[src/rtl/lamp_pwm_driver_if.sv]
// Control codes into the lamp PWM stage and the three LED channel outputs
// plus the fade-in-progress flag coming back.
interface lamp_pwm_driver_if;
    logic [1:0] luminosity;
    logic [1:0] color;
    logic       warm_pwm;
    logic       cool_pwm;
    logic       blue_pwm;
    logic       busy;

    modport master (
        output luminosity, color,
        input  warm_pwm, cool_pwm, blue_pwm, busy
    );

    modport slave (
        input  luminosity, color,
        output warm_pwm, cool_pwm, blue_pwm, busy
    );
endinterface

[src/rtl/lamp_pwm_driver.sv]
// Three-channel LED PWM stage: maps luminosity/color codes to per-channel
// targets, fades channel levels toward them, and latches duty at period edges.
module lamp_pwm_driver #(
    parameter int unsigned PWM_BITS = 8,
    parameter int unsigned FADE_DIV = 64,
    parameter int unsigned STEP     = 1
) (
    input  logic               clk,
    input  logic               reset,
    lamp_pwm_driver_if.slave   bus
);

    localparam int unsigned TICK_W = (FADE_DIV > 1) ? $clog2(FADE_DIV) : 1;
    localparam logic [PWM_BITS-1:0] MAX       = {PWM_BITS{1'b1}};
    localparam logic [PWM_BITS-1:0] HALF      = PWM_BITS'(1 << (PWM_BITS - 1));
    localparam logic [PWM_BITS-1:0] QUARTER   = PWM_BITS'(1 << (PWM_BITS - 2));
    localparam logic [PWM_BITS-1:0] STEP_V    = PWM_BITS'(STEP);
    localparam logic [TICK_W-1:0]   TICK_LAST = TICK_W'(FADE_DIV - 1);

    // Channel index order inside every per-channel vector.
    localparam int WARM = 0;
    localparam int COOL = 1;
    localparam int BLUE = 2;

    typedef enum logic {
        IDLE,
        FADING
    } fade_state_t;

    fade_state_t                   state, state_d;
    logic [3:0]                    in_q;
    logic [TICK_W-1:0]             tick_cnt, tick_d;
    logic [2:0][PWM_BITS-1:0]      level, level_d;
    logic [2:0][PWM_BITS-1:0]      target;
    logic [2:0][PWM_BITS-1:0]      duty_q;
    logic [2:0]                    pwm_q;
    logic [PWM_BITS-1:0]           cnt;
    logic [PWM_BITS-1:0]           bright;
    logic                          all_match;

    // Moves one level toward its target by at most STEP, never past it.
    function automatic logic [PWM_BITS-1:0] approach(
        input logic [PWM_BITS-1:0] cur,
        input logic [PWM_BITS-1:0] tgt
    );
        logic [PWM_BITS-1:0] diff;
        if (tgt > cur) begin
            diff = tgt - cur;
            return cur + ((diff < STEP_V) ? diff : STEP_V);
        end else begin
            diff = cur - tgt;
            return cur - ((diff < STEP_V) ? diff : STEP_V);
        end
    endfunction

    // Targets come only from the captured codes, never straight from the pins.
    always_comb begin
        bright = '0;
        target = '0;
        unique case (in_q[3:2])
            2'b11:   bright = MAX;
            2'b10:   bright = HALF;
            2'b01:   bright = QUARTER;
            default: bright = '0;
        endcase
        unique case (in_q[1:0])
            2'b00: begin
                target[WARM] = bright;
                target[COOL] = bright;
            end
            2'b01:   target[COOL] = bright;
            2'b10:   target[BLUE] = bright;
            default: target[WARM] = bright;
        endcase
    end

    assign all_match = (level == target);

    // NOTE: every output of this block gets a default first, so no path
    // through the case leaves a signal unassigned and no latch is inferred.
    always_comb begin
        state_d = state;
        tick_d  = tick_cnt;
        level_d = level;
        unique case (state)
            IDLE: begin
                tick_d = '0;
                if (!all_match) state_d = FADING;
            end
            FADING: begin
                if (all_match) begin
                    state_d = IDLE;
                    tick_d  = '0;
                end else begin
                    tick_d = (tick_cnt == TICK_LAST) ? '0 : tick_cnt + 1'b1;
                    if (tick_cnt == TICK_LAST) begin
                        for (int ch = 0; ch < 3; ch++)
                            level_d[ch] = approach(level[ch], target[ch]);
                    end
                end
            end
            default: state_d = IDLE;
        endcase
    end

    // NOTE: sequential state uses non-blocking assignments so every register
    // samples the pre-edge values regardless of statement order.
    always_ff @(posedge clk or negedge reset) begin
        if (!reset) begin
            state    <= IDLE;
            in_q     <= '0;
            tick_cnt <= '0;
            level    <= '0;
        end else begin
            state    <= state_d;
            in_q     <= {bus.luminosity, bus.color};
            tick_cnt <= tick_d;
            level    <= level_d;
        end
    end

    // Duty is latched only at the end of a period, so pulses are never cut short.
    always_ff @(posedge clk or negedge reset) begin
        if (!reset) begin
            cnt    <= '0;
            duty_q <= '0;
            pwm_q  <= '0;
        end else begin
            cnt <= (cnt == MAX - 1'b1) ? '0 : cnt + 1'b1;
            if (cnt == MAX - 1'b1) duty_q <= level;
            for (int ch = 0; ch < 3; ch++)
                pwm_q[ch] <= (cnt < duty_q[ch]);
        end
    end

    assign bus.warm_pwm = pwm_q[WARM];
    assign bus.cool_pwm = pwm_q[COOL];
    assign bus.blue_pwm = pwm_q[BLUE];
    assign bus.busy     = !all_match;

endmodule

[src/flat_wrapper.sv]
// flat-port wrapper written by rule: the top's interface ports become plain ports
module lamp_pwm_driver_flat 
#(
    parameter int unsigned PWM_BITS = 8,
    parameter int unsigned FADE_DIV = 64,
    parameter int unsigned STEP     = 1
)
  (clk, reset, bus_luminosity, bus_color, bus_warm_pwm, bus_cool_pwm, bus_blue_pwm, bus_busy);
  lamp_pwm_driver_if bus_i ();
  input  logic clk;
  input  logic reset;
  input wire logic [$bits(bus_i.luminosity)-1:0] bus_luminosity;
  input wire logic [$bits(bus_i.color)-1:0] bus_color;
  output wire logic [$bits(bus_i.warm_pwm)-1:0] bus_warm_pwm;
  output wire logic [$bits(bus_i.cool_pwm)-1:0] bus_cool_pwm;
  output wire logic [$bits(bus_i.blue_pwm)-1:0] bus_blue_pwm;
  output wire logic [$bits(bus_i.busy)-1:0] bus_busy;
  assign bus_i.luminosity = bus_luminosity;
  assign bus_i.color = bus_color;
  assign bus_warm_pwm = bus_i.warm_pwm;
  assign bus_cool_pwm = bus_i.cool_pwm;
  assign bus_blue_pwm = bus_i.blue_pwm;
  assign bus_busy = bus_i.busy;
  lamp_pwm_driver #(.PWM_BITS(PWM_BITS), .FADE_DIV(FADE_DIV), .STEP(STEP)) u_core (.clk(clk), .reset(reset), .bus(bus_i));
endmodule
[config.mk]
export PLATFORM = ihp-sg13g2
export DESIGN_NAME = lamp_pwm_driver_flat
export DESIGN_NICKNAME = d
export VERILOG_FILES = /design/src/rtl/lamp_pwm_driver_if.sv /design/src/rtl/lamp_pwm_driver.sv /design/src/flat_wrapper.sv
export SDC_FILE = /design/constraint.sdc
export NUM_CORES = 1
export LEC_CHECK = 0
export ABC_AREA = 1
export BUFFER_PORTS_ARGS = -buffer_cell sg13g2_buf_2
export CAP_MARGIN = 15
export CORE_ASPECT_RATIO = 1.5
export CORE_UTILIZATION = 55
export DETAILED_ROUTE_END_ITERATION = 7
export GPL_ROUTABILITY_DRIVEN = 0
export GPL_TIMING_DRIVEN = 1
export PLACE_DENSITY = 0.72
export SYNTH_ARGS = -nofsm -noshare
export SYNTH_HDL_FRONTEND = slang
export SYNTH_SLANG_ARGS = --single-unit
export TNS_END_PERCENT = 50
[constraint.sdc]
create_clock -name clk -period 3.85 [get_ports clk]
set_input_delay 0.5775 -clock clk [delete_from_list [all_inputs] [get_ports clk]]
set_output_delay 0.5775 -clock clk [all_outputs]
set_load 0.05 [all_outputs]
==> After elaboration in Yosys (flattened, before gate mapping) <==
Index checks and enable logic that the tools add are counted.
{ "op_classes": {"add_sub_neg": 14, "n_lt_le_gt_ge": 12, "n_eq_ne": 8, "muxes": 18, "bitwise_logic": 2, "n_reduce_logical": 5} }
{ "ops": {"columns": ["operator", "n"], "rows": [
  ["$mux W8", 13],
  ["$sub A8 B8 Y8", 9],
  ["$lt A8 B1 Y1 const B", 6],
  ["$add A8 B8 Y8", 3],
  ["$eq A24 B24 Y1", 1],
  ["$gt A8 B8 Y1", 3],
  ["$lt A8 B8 Y1", 3],
  ["$pmux W8 S3", 1],
  ["$mux W6", 2],
  ["$pmux W6 S2", 1],
  ["$add A8 B1 Y8 const B", 1],
  ["$eq A8 B8 Y1 const B", 1],
  ["$add A6 B1 Y6 const B", 1],
  ["$eq A2 B2 Y1 const B", 3],
  ["$eq A6 B6 Y1 const B", 1],
  ["$eq A2 B1 Y1 const B", 2],
  ["$reduce_or A2 Y1", 2],
  ["$reduce_and A3 Y1", 1],
  ["$logic_not A2 Y1", 1],
  ["$not A1 Y1", 2],
  ["$logic_not A1 Y1", 1],
  ["$mux W1", 1]
]} }
{ "word_totals": {"regBits": 70, "out_inout_bits": 4} }

==> Logic depth before layout (Yosys ltp) <==
Gate-level depths: netlist of run 1.
{ "logic_depth": {"ltp_word": 8, "depth_mapped": 19, "mapped_depth_nobuf": 18} }

==> Worst setup path after synthesis of run 1 <==
Ideal clock, no wire load.
{ "synth_timing": {"kind": "register to output", "from": "register u_core.in_q[1]", "to": "output bus_busy", "arrival_time_ns": 1.035, "required_time_ns": 3.273, "path_slack_ns": 2.237, "path_stages_with_launch": 9, "n_path_buf": 0, "path_cell_list": "dfrbpq_1 > xnor2_1 > nand2_1 > nand2_1 > nand2_1 > nor2_1 > nand3_1 > nor3_1 > inv_1"} }
{ "synth_via": {"elab_chain_len": 5, "elab_cells_between_ends": 10, "classes_between": "3 x eq/ne; 3 x mux; 4 x reduce/logical"} }
{ "synth_lines": {"columns": ["item", "line", "rtl"], "rows": [
  ["from (decl)", "lamp_pwm_driver.sv:31", "logic [3:0] in_q;"],
  ["from (signal assigned)", "lamp_pwm_driver.sv:116", "in_q <= {bus.luminosity, bus.color};"],
  ["$eq A2 B2 Y1, or another cell as far along", "lamp_pwm_driver.sv:66", "unique case (in_q[1:0])"],
  ["$reduce_or A2 Y1 (no line)", null, null],
  ["$mux W8", "lamp_pwm_driver.sv:66", null],
  ["$eq A24 B24 Y1 *", "lamp_pwm_driver.sv:77", "assign all_match = (level == target);"],
  ["$logic_not A1 Y1 *", null, null],
  ["to (decl)", "flat_wrapper.sv:17", "output wire logic [$bits(bus_i.busy)-1:0] bus_busy;"]
]} }
Every way passes the cells marked *; elsewhere a longest branch is shown, timed or not.

==> Worst setup path after layout of run 1 <==
Ends and elaborated chain as after synthesis.

==> summary.md, run 1 <==
| Metric | Value |
|---|---|
| Status | finished, violations left |
| Violated checks | max-fanout violations |
| Dpl cells | 550 |
| Cells after Synth | 529 |
| Distinct cells, synth | 33 |
| Clk root buf | buf_8 |
| Row cnt | 37 |
| Hold_sp | u_core.tick_cnt[0] |
| Area Overhead vs Synth | 11.9% |
| Remaining global-route overflow | 0 |
| Layout cell share with drive strength beyond 1 | 0.0936 |
| Initial Util | 0.561 |
| CP startpoint kind | register |
| Routed len/inst | 20.6 um |
| WP data required | 3.27 ns |
| Drt pass-1 iters | 4 |
| ANT cells | 0 |
| CTS resizes | 0 |
| Vias per cell | 5.97 |
| Crit path launch | u_core.in_q[1] |
| Number of global-route vias before repair | 3,367 |
| Most common cell after layout, fill and taps aside | nand2_1 |
| Clock sinks | 70 |
| Critical Path End Type | output port |
| Routed Wire Length | 11,900 um |
| Total vias in the final route | 3,446 |
| Worst R2R Start | u_core.in_q[1] |
| Final Critical Period | 2.14 ns |
| Die area | 22,900 um^2 |
| Fin nets | 575 |
| Starting DRT DRC Count | 154 |
| Rel. slew slack | 0.878 |
| WS Path Type | register to output port |
| Crit-path cells | xnor2_1 > nand2_1 > nand2_1 > nand2_1 > nor2_1 > nand3_1 > nor3_1 > inv_1 > buf_2 |
| Power per standard cell area | 240 nW/um^2 |
| Leakage power total | 356 nW |
| Routed Antenna Nets | 0 |
| Max_cap viols | 0 |
| Hold_buf cts | 0 |
| Sequential fraction of the synthesis area | 0.465 |
| Total negative setup slack | 0 ns |
| Final Hold Fails | 0 |
| Clock Pin Slew Worst Setup and Hold Paths | 0.03 ns |
| Worst hold margin | 0.265 ns |
| Slew Viols, Final | 0 |
| Register bit total from synthesis | 70 |
| Most frequent cells in the layout | nand2_1 (99), inv_1 (76), nor2_1 (70), dfrbpq_1 (70), o21ai_1 (50) |
| CTS tree | built |
| Clk buf depth | 2 |
| CP most frequent cell | nand2_1 |
| Port bufs | 9 |
| Worst vdd ir | 3250 uV |
| CP peak stage delay | 0.25 ns |
| CP top delay family | simple AND/OR/NAND/NOR gates |
| Min-delay worst type | register to register |
| CTS buffer count | 17 |
| Tap Cells | 0 |
| Worst Skew | 0.00660 ns |
| Die height | 177 um |
| RSZ-0062 raised after global routing | no |
| Crit Path Max Fanout | 5 |
| Hpwl dp | 9240 um |
| Die Width | 130 um |
| Data arrival time of the worst path | 1.56 ns |
| I/O Pins | 10 |
| Avg Cell Area, Syn | 13.9 um^2 |
| Synthesized cell area | 7380 um^2 |
| Setup Buffers After CTS | 0 |
| GRT Overall Usage | 0.0774 |
| Crit share post-route | 0.555 |
| Antenna violations before repair | 0 |
| Clock latency on the worst-skew pair | 0.29 ns |
| FMAX | 0.468 GHz |
| CP max stage cell | dfrbpq_1 |
| H-tree levels | 4 |
| CORE AREA | 13,200 um^2 |
| Synth warn | 1 |
| Max-fanout violation count | 1 |
| Fillers | 677 |
| Largest net degree at the start of global routing | 17 |
| Worst-Margin Slew | 0.306 ns |
| Syn Nets | 535 |
| Final setup viols | 0 |
| Post-Layout Cell Count | 577 |
| # DRC | 0 |
| First-pass GRT wire length | 20,000 um |
| CP Buf/Inv Count | 2 |
[flip-flops by register name, indices dropped and copies added (netlist names)]
signal           flops
u_core.tick_cnt      6
u_core.cnt           8
u_core.state         1
u_core.in_q          4
u_core.duty_q       24
u_core.pwm_q         3
u_core.level        24
[worst paths after layout]
kind | endpoint | slack, ns | cells after the start
max | bus_busy | 1.71 | 9
min | u_core.tick_cnt[0] | 0.27 | 1
max reg2reg | u_core.level[15] | 1.73 | 15
min reg2reg | u_core.tick_cnt[0] | 0.27 | 1
max in group asynchronous | u_core.duty_q[16] | 2.63 | 4
min in group asynchronous | u_core.level[4] | 0.51 | 1
[layout make-up]
type,count,area (um^2),area share
multi-input cells,369,3310,0.401
repair buffers,36,278,0.0336
inverters,75,435,0.0527
clock buffers,17,749,0.0908
clock inverters,10,54.4,0.00659
flip-flops and latches,70,3430,0.415
[metal layers]
| layer | track usage | routed length [um] |
|---|---|---|
| Metal5 | 0 | 4 |
| Metal4 | 0.00180 | 582 |
| Metal3 | 0.106 | 4390 |
| Metal2 | 0.213 | 6910 |
[Yosys cell counts]
| library cell | instances | area share |
|---|---|---|
| buf_16 | 1 | 0.0061 |
| nor2_1 | 70 | 0.069 |
| buf_8 | 2 | 0.0064 |
| nand2b_2 | 1 | 0.0020 |
| buf_1 | 8 | 0.0079 |
| and3_1 | 1 | 0.0017 |
| xnor2_1 | 18 | 0.035 |
| buf_2 | 1 | 0.0012 |
| buf_4 | 3 | 0.0059 |
| nor4_1 | 6 | 0.0089 |
| inv_4 | 3 | 0.0044 |
| nor3_2 | 1 | 0.0022 |
| a21oi_1 | 26 | 0.032 |
| a221oi_1 | 1 | 0.0020 |
| nor2b_1 | 4 | 0.0049 |
| nand2_1 | 99 | 0.097 |
| inv_2 | 6 | 0.0059 |
| xor2_1 | 6 | 0.012 |
| a21o_1 | 1 | 0.0017 |
| nand2b_1 | 6 | 0.0074 |
| nand3b_1 | 4 | 0.0069 |
| dfrbpq_1 | 70 | 0.46 |
| nor2b_2 | 2 | 0.0034 |
| nor3_1 | 15 | 0.018 |
| nand2_2 | 7 | 0.010 |
| and2_1 | 2 | 0.0025 |
| nand4_1 | 2 | 0.0030 |
| nand3_1 | 24 | 0.030 |
| a22oi_1 | 15 | 0.022 |
| nor2_2 | 2 | 0.0030 |
| inv_1 | 66 | 0.049 |
| o21ai_1 | 50 | 0.061 |
| a21oi_2 | 6 | 0.012 |
[cell families (layout without fill, tap and decap cells)]
| logic type | Yosys count | after routing | share of synthesized area |
|---|---|---|---|
| xor+xnor | 24 | 24 | 0.0472 |
| simple gates | 246 | 246 | 0.270 |
| flops | 70 | 70 | 0.465 |
| compound gates | 99 | 99 | 0.131 |
| buf+inv | 90 | 138 | 0.0866 |
[power breakdown]
group          switching, W  internal [W]
registers        0.00000659       0.00100
logic             0.0000638     0.0000364
clock network      0.000249      0.000628
[through the flow]
stage / setup slack, ns / util / total power, W / area [um^2]
3_3_place_gp: 1.84 / 0.566 / 0.00111 / 7450
5_1_grt: 1.51 / 0.627 / 0.00204 / 8260
2_1_floorplan: 2.24 / - / 0.00109 / 7380
6_report: 1.71 / 0.627 / 0.00198 / 8260
4_1_cts: 1.66 / 0.627 / 0.00200 / 8260
3_5_place_dp: 1.75 / 0.566 / 0.00111 / 7450
Note: power is estimated with default switching activity, not from simulation.
==> run 2: changes to the inputs <==
- clock period: 3.85 -> 2.07 ns (I/O delays scaled with it)
==> run 2 against run 1 <==
The flow still finishes with violations (max-fanout violations). Sequential share of layout area shrank 0.17 points. Utilization grew 0.26 points. Clock skew decreased by 0.0015 ns. Largest cell class unchanged.
==> summary.md, run 2 (synthesis results as in run 1) <==
| Metric | Value |
|---|---|
| Status | finished, violations left |
| Violated checks | max-fanout violations |
| Wl on Metal2 | 7220 um (+4.5%) |
| GRT Overall Usage | 0.0804 (+0.00304) |
| Routed Wire Length | 12,400 um (+4.2%) |
| Clock Pin Slew Worst Setup and Hold Paths | 0.03 ns (about the same) |
| Worst setup margin | 0.209 ns (-1.50 ns) |
| Crit-path cells | xnor2_1 > nand3_1 > a21oi_1 > nand3_1 > nor3_1 > inv_1 > buf_2 |
| First-pass GRT wire length | 20,800 um (+4.2%) |
| Die height | 177 um (unchanged) |
| Worst-Margin Slew | 0.372 ns (+0.0654 ns) |
| WS Path Type | register to output port |
| Starting DRT DRC Count | 189 (+23%) |
| I/O Pins | 10 (unchanged) |
| CP max stage cell | dfrbpq_1 |
| CTS tree | built |
| Number of stages on the worst setup path | 7 (-2) |
| Clock sinks | 70 (unchanged) |
| Max_cap viols | 0 (unchanged) |
| Final setup viols | 0 (unchanged) |
| Total vias in the final route | 3,474 (+0.81%) |
| Overall Power | 0.00370 W (+86%) |
| CTS buffer count | 17 (unchanged) |
| Metal4 WL post-DR | 564 um (-3.1%) |
| Critical Path End Type | output port |
| Drt pass-1 iters | 4 (unchanged) |
| Most common cell after layout, fill and taps aside | nand2_1 |
| CP most frequent cell | nand3_1 |
| Top flop regs | u_core.duty_q: 24 flops, u_core.level: 24 flops, u_core.cnt: 8 flops |
| # DRC | 0 (unchanged) |
| Final Critical Period | 1.86 ns |
| RSZ-0062 raised after global routing | no |
| CP Buf/Inv Count | 2 (unchanged) |
| WP data required | 1.76 ns (-1.51 ns) |
| CP startpoint kind | register |
| Layout cell share with drive strength beyond 1 | 0.0964 (+0.00280) |
| Data arrival time of the worst path | 1.55 ns (about the same) |
| Power per standard cell area | 446 nW/um^2 (+86%) |
| Metal3 routed WL | 4600 um (+4.8%) |
| Antenna violations before repair | 0 (unchanged) |
| Port bufs | 9 (unchanged) |
| Clk root buf | buf_8 |
| Largest net degree at the start of global routing | 17 (unchanged) |
| Routed Antenna Nets | 0 (unchanged) |
| Vias per cell | 5.98 (+0.12%) |
| Fin nets | 579 (+0.70%) |
| Routed len/inst | 21.3 um (+3.5%) |
| Total negative setup slack | 0 ns (unchanged) |
| Crit path launch | u_core.in_q[1] |
| Worst-case reg-to-reg path depth | 13 (-2) |
| Hpwl dp | 9540 um (+3.2%) |
| Tap Cells | 0 (unchanged) |
| Most frequent cells in the layout | nand2_1 (99), inv_1 (76), dfrbpq_1 (70) |
| Initial Util | 0.561 (unchanged) |
| Crit Path Max Fanout | 5 (unchanged) |
| Crit share post-route | 0.899 |
| Clock latency on the worst-skew pair | 0.29 ns (about the same) |
| Worst R2R Start | u_core.in_q[1] |
| Leakage power total | 353 nW (-0.73%) |
| FMAX | 0.537 GHz |
| CP top delay family | simple AND/OR/NAND/NOR gates |
| Area Overhead vs Synth | 12.4% |
| Rel. slew slack | 0.852 (-0.0261) |
| Pre-CTS WS | 0.108 ns (-1.64 ns) |
| Die area | 22,900 um^2 (unchanged) |
| CORE AREA | 13,200 um^2 (unchanged) |
| Worst setup endpoint | bus_busy |
| Final Hold Fails | 0 (unchanged) |
| Slew Viols, Final | 0 (unchanged) |
| Worst r2r dst | u_core.level[21] |
| Row cnt | 37 (unchanged) |
| CP peak stage delay | 0.25 ns (about the same) |
| Clk buf depth | 2 (unchanged) |
| Worst reg2reg setup slack | 0.21 ns (-1.52 ns) |
| H-tree levels | 4 (unchanged) |
| ANT cells | 0 (unchanged) |
| Max-fanout violation count | 1 (unchanged) |
| Worst Skew | 0.00509 ns (-0.00151 ns) |
| Worst vdd ir | 4290 uV (+32%) |
| Remaining global-route overflow | 0 (unchanged) |
| Die Width | 130 um (unchanged) |
| Min-delay worst type | input port to register |
| Number of global-route vias before repair | 3,456 (+2.6%) |
-- run 2: how the worst min path moves through the flow --
stage / startpoint / end / slack [ns] / cells past startpoint
floorplan: u_core.tick_cnt[0] / u_core.tick_cnt[0] / 0.25 / 1
global placement: u_core.tick_cnt[0] / u_core.tick_cnt[0] / 0.26 / 1
detailed placement: u_core.tick_cnt[0] / u_core.tick_cnt[0] / 0.26 / 1
CTS: bus_luminosity[0] / u_core.in_q[2] / 0.09 / 1
global route: bus_luminosity[0] / u_core.in_q[2] / 0.08 / 1
finish: bus_luminosity[0] / u_core.in_q[2] / 0.11 / 1
-- run 2: final cells by class --
class                   instances  area (um^2)
flip-flops and latches         70         3430
clock inverters                10         54.4
repair buffers                 40          308
fillers                       681         4870
multi-input cells             369         3310
inverters                      75          435
clock buffers                  17          749
-- run 2: timing repair --
action,in CTS,in global routing
setup endpoints to repair,0,8
setup buffers,0,0
gates resized for setup,0,1
hold buffers,0,0
-- run 2: stage by stage --
step / hold WS [ns] / util / std cells / instance area [um^2]
floorplan: 0.245 / - / 529 / 7380
global placement: 0.260 / 0.569 / 554 / 7480
detailed placement: 0.265 / 0.569 / 554 / 7480
CTS: 0.0888 / 0.630 / 581 / 8290
global route: 0.0819 / 0.630 / 581 / 8290
finish: 0.110 / 0.630 / 581 / 8290
-- run 2: per-layer routing --
metal   global-route usage  part of all wire  vias up
Metal5                   0                 0        -
Metal4             0.00180             0.046        0
Metal3               0.112              0.37      100
Metal2               0.219              0.58     1519
Metal1                   -                 -     1855
-- run 2: power by group --
part,internal [W],total [W],switching [W]
clock,0.00117,0.00164,0.000469
sequential,0.00186,0.00187,0.0000128
combinational,0.0000689,0.000191,0.000122
-- run 2: worst register-to-register path: cells and delay by family, from the launching register on --
| family | cells | stage delay [ns] |
|---|---|---|
| XOR/XNOR | 1 | 0.13 |
| buffers and inverters | 3 | 0.43 |
| flip-flops | 1 | 0.25 |
| AND/OR/NAND/NOR | 9 | 0.92 |
==> run 3: changes to the inputs <==
- ABC_AREA: 1 -> default
==> run 3 against run 2 <==
The run still ends with max-fanout violations unresolved. Clock skew rose by 0.0060 ns. Global-route usage fell by 0.42 points. Utilization rose by 0.49 points. Cell count fell by 11%. Combinational power fell by 38%. Register-to-register slack improved by 0.04 ns. Sequential share of layout area fell by 0.79 points. Flip-flop and latch count did not move. Non-clock buffer count rose by 21. Critical endpoint unchanged. Largest cell class is now multi-input gates. Highest routed layer is now Metal5.
==> summary.md, run 3 <==
| Metric | Value |
|---|---|
| Status | finished, violations left |
| Violated checks | max-fanout violations |
| Syn Nets | 481 (-10%) |
| Cells after Synth | 475 (-10%) |
| Clk buf depth | 2 (unchanged) |
| Max_cap viols | 0 (unchanged) |
| Synth Flop Type | dfrbpq_1 |
| Row cnt | 37 (unchanged) |
| Worst-case reg-to-reg path depth | 9 (-4) |
| Leakage power total | 356 nW (+0.67%) |
| WS Path Type | register to output port |
| Initial Util | 0.568 (+0.00689) |
| Clock power frac | 0.450 (+0.008) |
| Crit path launch | u_core.level[9] |
| Slew Viols, Final | 0 (unchanged) |
| Most frequent cell after synthesis | dfrbpq_1 |
| CP startpoint kind | register |
| Largest area contributor in the netlist | dfrbpq_1 |
| Worst setup endpoint | bus_busy |
| Most common cell after layout, fill and taps aside | dfrbpq_1 |
| Switching share of power | 0.153 (-0.00960) |
| Remaining global-route overflow | 0 (unchanged) |
| Synth cell count leaders | dfrbpq_1 (70), nor2_1 (39), o21ai_1 (32) |
| Power per standard cell area | 428 nW/um^2 (-4.1%) |
| Share of the synthesized area in the top cell type | 0.452 (-0.0126) |
| Hpwl dp | 9080 um (-4.8%) |
| Final setup viols | 0 (unchanged) |
| Starting DRT DRC Count | 231 (+22%) |
| Clock latency on the worst-skew pair | 0.29 ns (about the same) |
| CP max stage cell | or4_1 |
| Most frequent cells in the layout | dfrbpq_1 (63), buf_1 (43), nor2_1 (39) |
| Layout cell share with drive strength beyond 1 | 0.0985 (+0.00207) |
| Logic pwr share | 0.033 (-0.019) |
| Final Critical Period | 1.97 ns (+0.108 ns) |
| Worst hold margin | 0.110 ns (+0.000561 ns) |
| Die Width | 131 um (+1.0%) |
| Area Overhead vs Synth | 11.9% |
| Worst-Margin Slew | 0.682 ns (+0.311 ns) |
| Tap Cells | 0 (unchanged) |
| Top flop regs | u_core.duty_q: 24 flops, u_core.level: 24 flops, u_core.cnt: 8 flops |
| Worst reg2reg setup slack | 0.25 ns (+0.04 ns) |
| Antenna violations before repair | 0 (unchanged) |
| Final Hold Fails | 0 (unchanged) |
| Crit-path cells | or4_1 > nor4_2 > mux2_1 > and3_1 > nor4_2 > inv_1 > buf_4 |
| Worst vdd ir | 3650 uV (-15%) |
| CORE AREA | 13,400 um^2 (+1.5%) |
| Pint | 0.00307 W (-0.79%) |
| Number of global-route vias before repair | 3,206 (-7.2%) |
| Max-fanout violation count | 1 (unchanged) |
| Sequential fraction of the synthesis area | 0.452 (-0.0126) |
| Drt pass-1 iters | 5 (+1) |
| ANT cells | 0 (unchanged) |
| Synthesized cell area | 7580 um^2 (+2.8%) |
| CTS tree | built |
| I/O Pins | 10 (unchanged) |
| Overall Power | 0.00363 W (-1.9%) |
| Routed len/inst | 23.6 um (+11%) |
| CTS buffer count | 17 (unchanged) |
| Register bit total from synthesis | 70 (unchanged) |
| Data arrival time of the worst path | 1.66 ns (+0.11 ns) |
| CP peak stage delay | 0.24 ns (about the same) |
| First-pass GRT wire length | 20,100 um (-3.5%) |
| Hold_buf cts | 0 (unchanged) |
| GRT Overall Usage | 0.0762 (-0.00419) |
| Vias per cell | 6.50 (+8.8%) |
| Routed Wire Length | 12,200 um (-1.4%) |
| Rel. slew slack | 0.728 (-0.124) |
| Die height | 179 um (+1.1%) |
| Net switching power | 0.000557 W (-7.7%) |
| Clock sinks | 70 (unchanged) |
| Fin nets | 516 (-11%) |
| Synth top area cells | dfrbpq_1 (45%), mux2_1 (5.7%), o21ai_1 (3.8%), nor2_1 (3.7%), a21oi_1 (3.7%) |
| Synth warn | 1 (unchanged) |
| CP most frequent cell | nor4_2 |
| Routed Antenna Nets | 0 (unchanged) |
| H-tree levels | 4 (unchanged) |
| Critical Path End Type | output port |
| FMAX | 0.508 GHz (-5.5%) |
| Die area | 23,400 um^2 (+2.1%) |
| Crit share post-route | 0.951 (+0.0522) |
| Crit Path Max Fanout | 7 (+2) |
| Min-delay worst type | input port to register |
| Avg Cell Area, Syn | 16.0 um^2 (+14%) |
| Clock Pin Slew Worst Setup and Hold Paths | 0.03 ns (about the same) |
| Worst Skew | 0.0110 ns (+0.00596 ns) |
| Worst r2r dst | u_core.level[10] |
| Largest net degree at the start of global routing | 17 (unchanged) |
| # DRC | 0 (unchanged) |
| Fillers | 678 (-0.44%) |
| Port bufs | 9 (unchanged) |
| Distinct cells, synth | 32 (-3.0%) |
| Register share of total power | 0.517 (+0.011) |
| Worst R2R Start | u_core.level[9] |
| Clk root buf | buf_8 |
| WP data required | 1.76 ns (about the same) |
| Total vias in the final route | 3,369 (-3.0%) |
## run 3: changes by cell type after synthesis, moves of 7 or more
cell	delta
mux2_1	+24
nand2_1	-70
nand2_2	-7
nor2_1	-31
a221oi_1	+11
buf_1	+20
nand2b_1	+13
inv_1	-39
or2_1	+7
xor2_1	+13
buf_2	+9
o21ai_1	-18
nand4_1	+7
## run 3: final cells by class
class	count	area (um^2)	area share
clock inverters	10	54.4	0.00642
multi-input cells	333	3600	0.424
repair buffers	61	492	0.0580
flip-flops and latches	70	3440	0.406
clock buffers	17	749	0.0883
inverters	27	147	0.0173
## run 3: how the worst min path moves through the flow
stage	startpoint	depth (start not counted)	end
after floorplan	u_core.tick_cnt[0]	1	u_core.tick_cnt[0]
after global placement	u_core.tick_cnt[0]	1	u_core.tick_cnt[0]
after detailed placement	u_core.level[3]	1	u_core.level[3]
after CTS	bus_color[1]	1	u_core.in_q[1]
after global routing	bus_color[1]	1	u_core.in_q[1]
final	bus_color[1]	1	u_core.in_q[1]
## run 3: cells by family (layout without fill, tap and decap cells)
group,after synthesis,count (layout),synth area share
flip-flops,70,70,0.452
AND/OR/NAND/NOR,183,183,0.226
AO/OA/AOI/OAI,89,89,0.119
multiplexers,24,24,0.0574
XOR/XNOR,37,37,0.0708
buffers and inverters,72,115,0.0739
## run 3: stage by stage
| stage | setup slack, ns | cells | setup TNS (ns) | area (um^2) | utilization |
|---|---|---|---|---|---|
| after global placement | 0.330 | 478 | 0 | 7560 | 0.566 |
| after global routing | -0.00496 | 518 | -0.00496 | 8480 | 0.635 |
| after floorplan | 0.318 | 475 | 0 | 7580 | - |
| after detailed placement | 0.287 | 478 | 0 | 7560 | 0.566 |
| after CTS | 0.0176 | 505 | 0 | 8360 | 0.626 |
| final | 0.101 | 518 | 0 | 8480 | 0.635 |
## run 3: per-layer routing
layer / routed length, um / vias to the layer above / global-route usage
Metal2: 7160 / 1475 / 0.231
Metal4: 706 / 2 / 0
Metal3: 4340 / 126 / 0.0944
Metal1: - / 1766 / -
Metal5: 1 / - / 0
## run 3: critical path, delay by kind of cell, from the launching register on
| family | cells | cell delay, ns |
|---|---|---|
| and+or+nand+nor | 4 | 0.74 |
| DFF | 1 | 0.22 |
| muxes | 1 | 0.22 |
| buffers and inverters | 2 | 0.18 |
## run 3: what timing repair did
item / CTS / global route
resized for setup: 0 / 12
setup buffers: 0 / 13
endpoints found under the setup margin: 0 / 1
## run 3: power groups by stage
stage,clock [W],combinational (W),sequential (W)
final,0.00163,0.000118,0.00188
after global routing,0.00171,0.000133,0.00188
after CTS,0.00166,0.000113,0.00188
after detailed placement,0,0.000113,0.00189
after global placement,0,0.000109,0.00189
after floorplan,0,0.0000760,0.00189
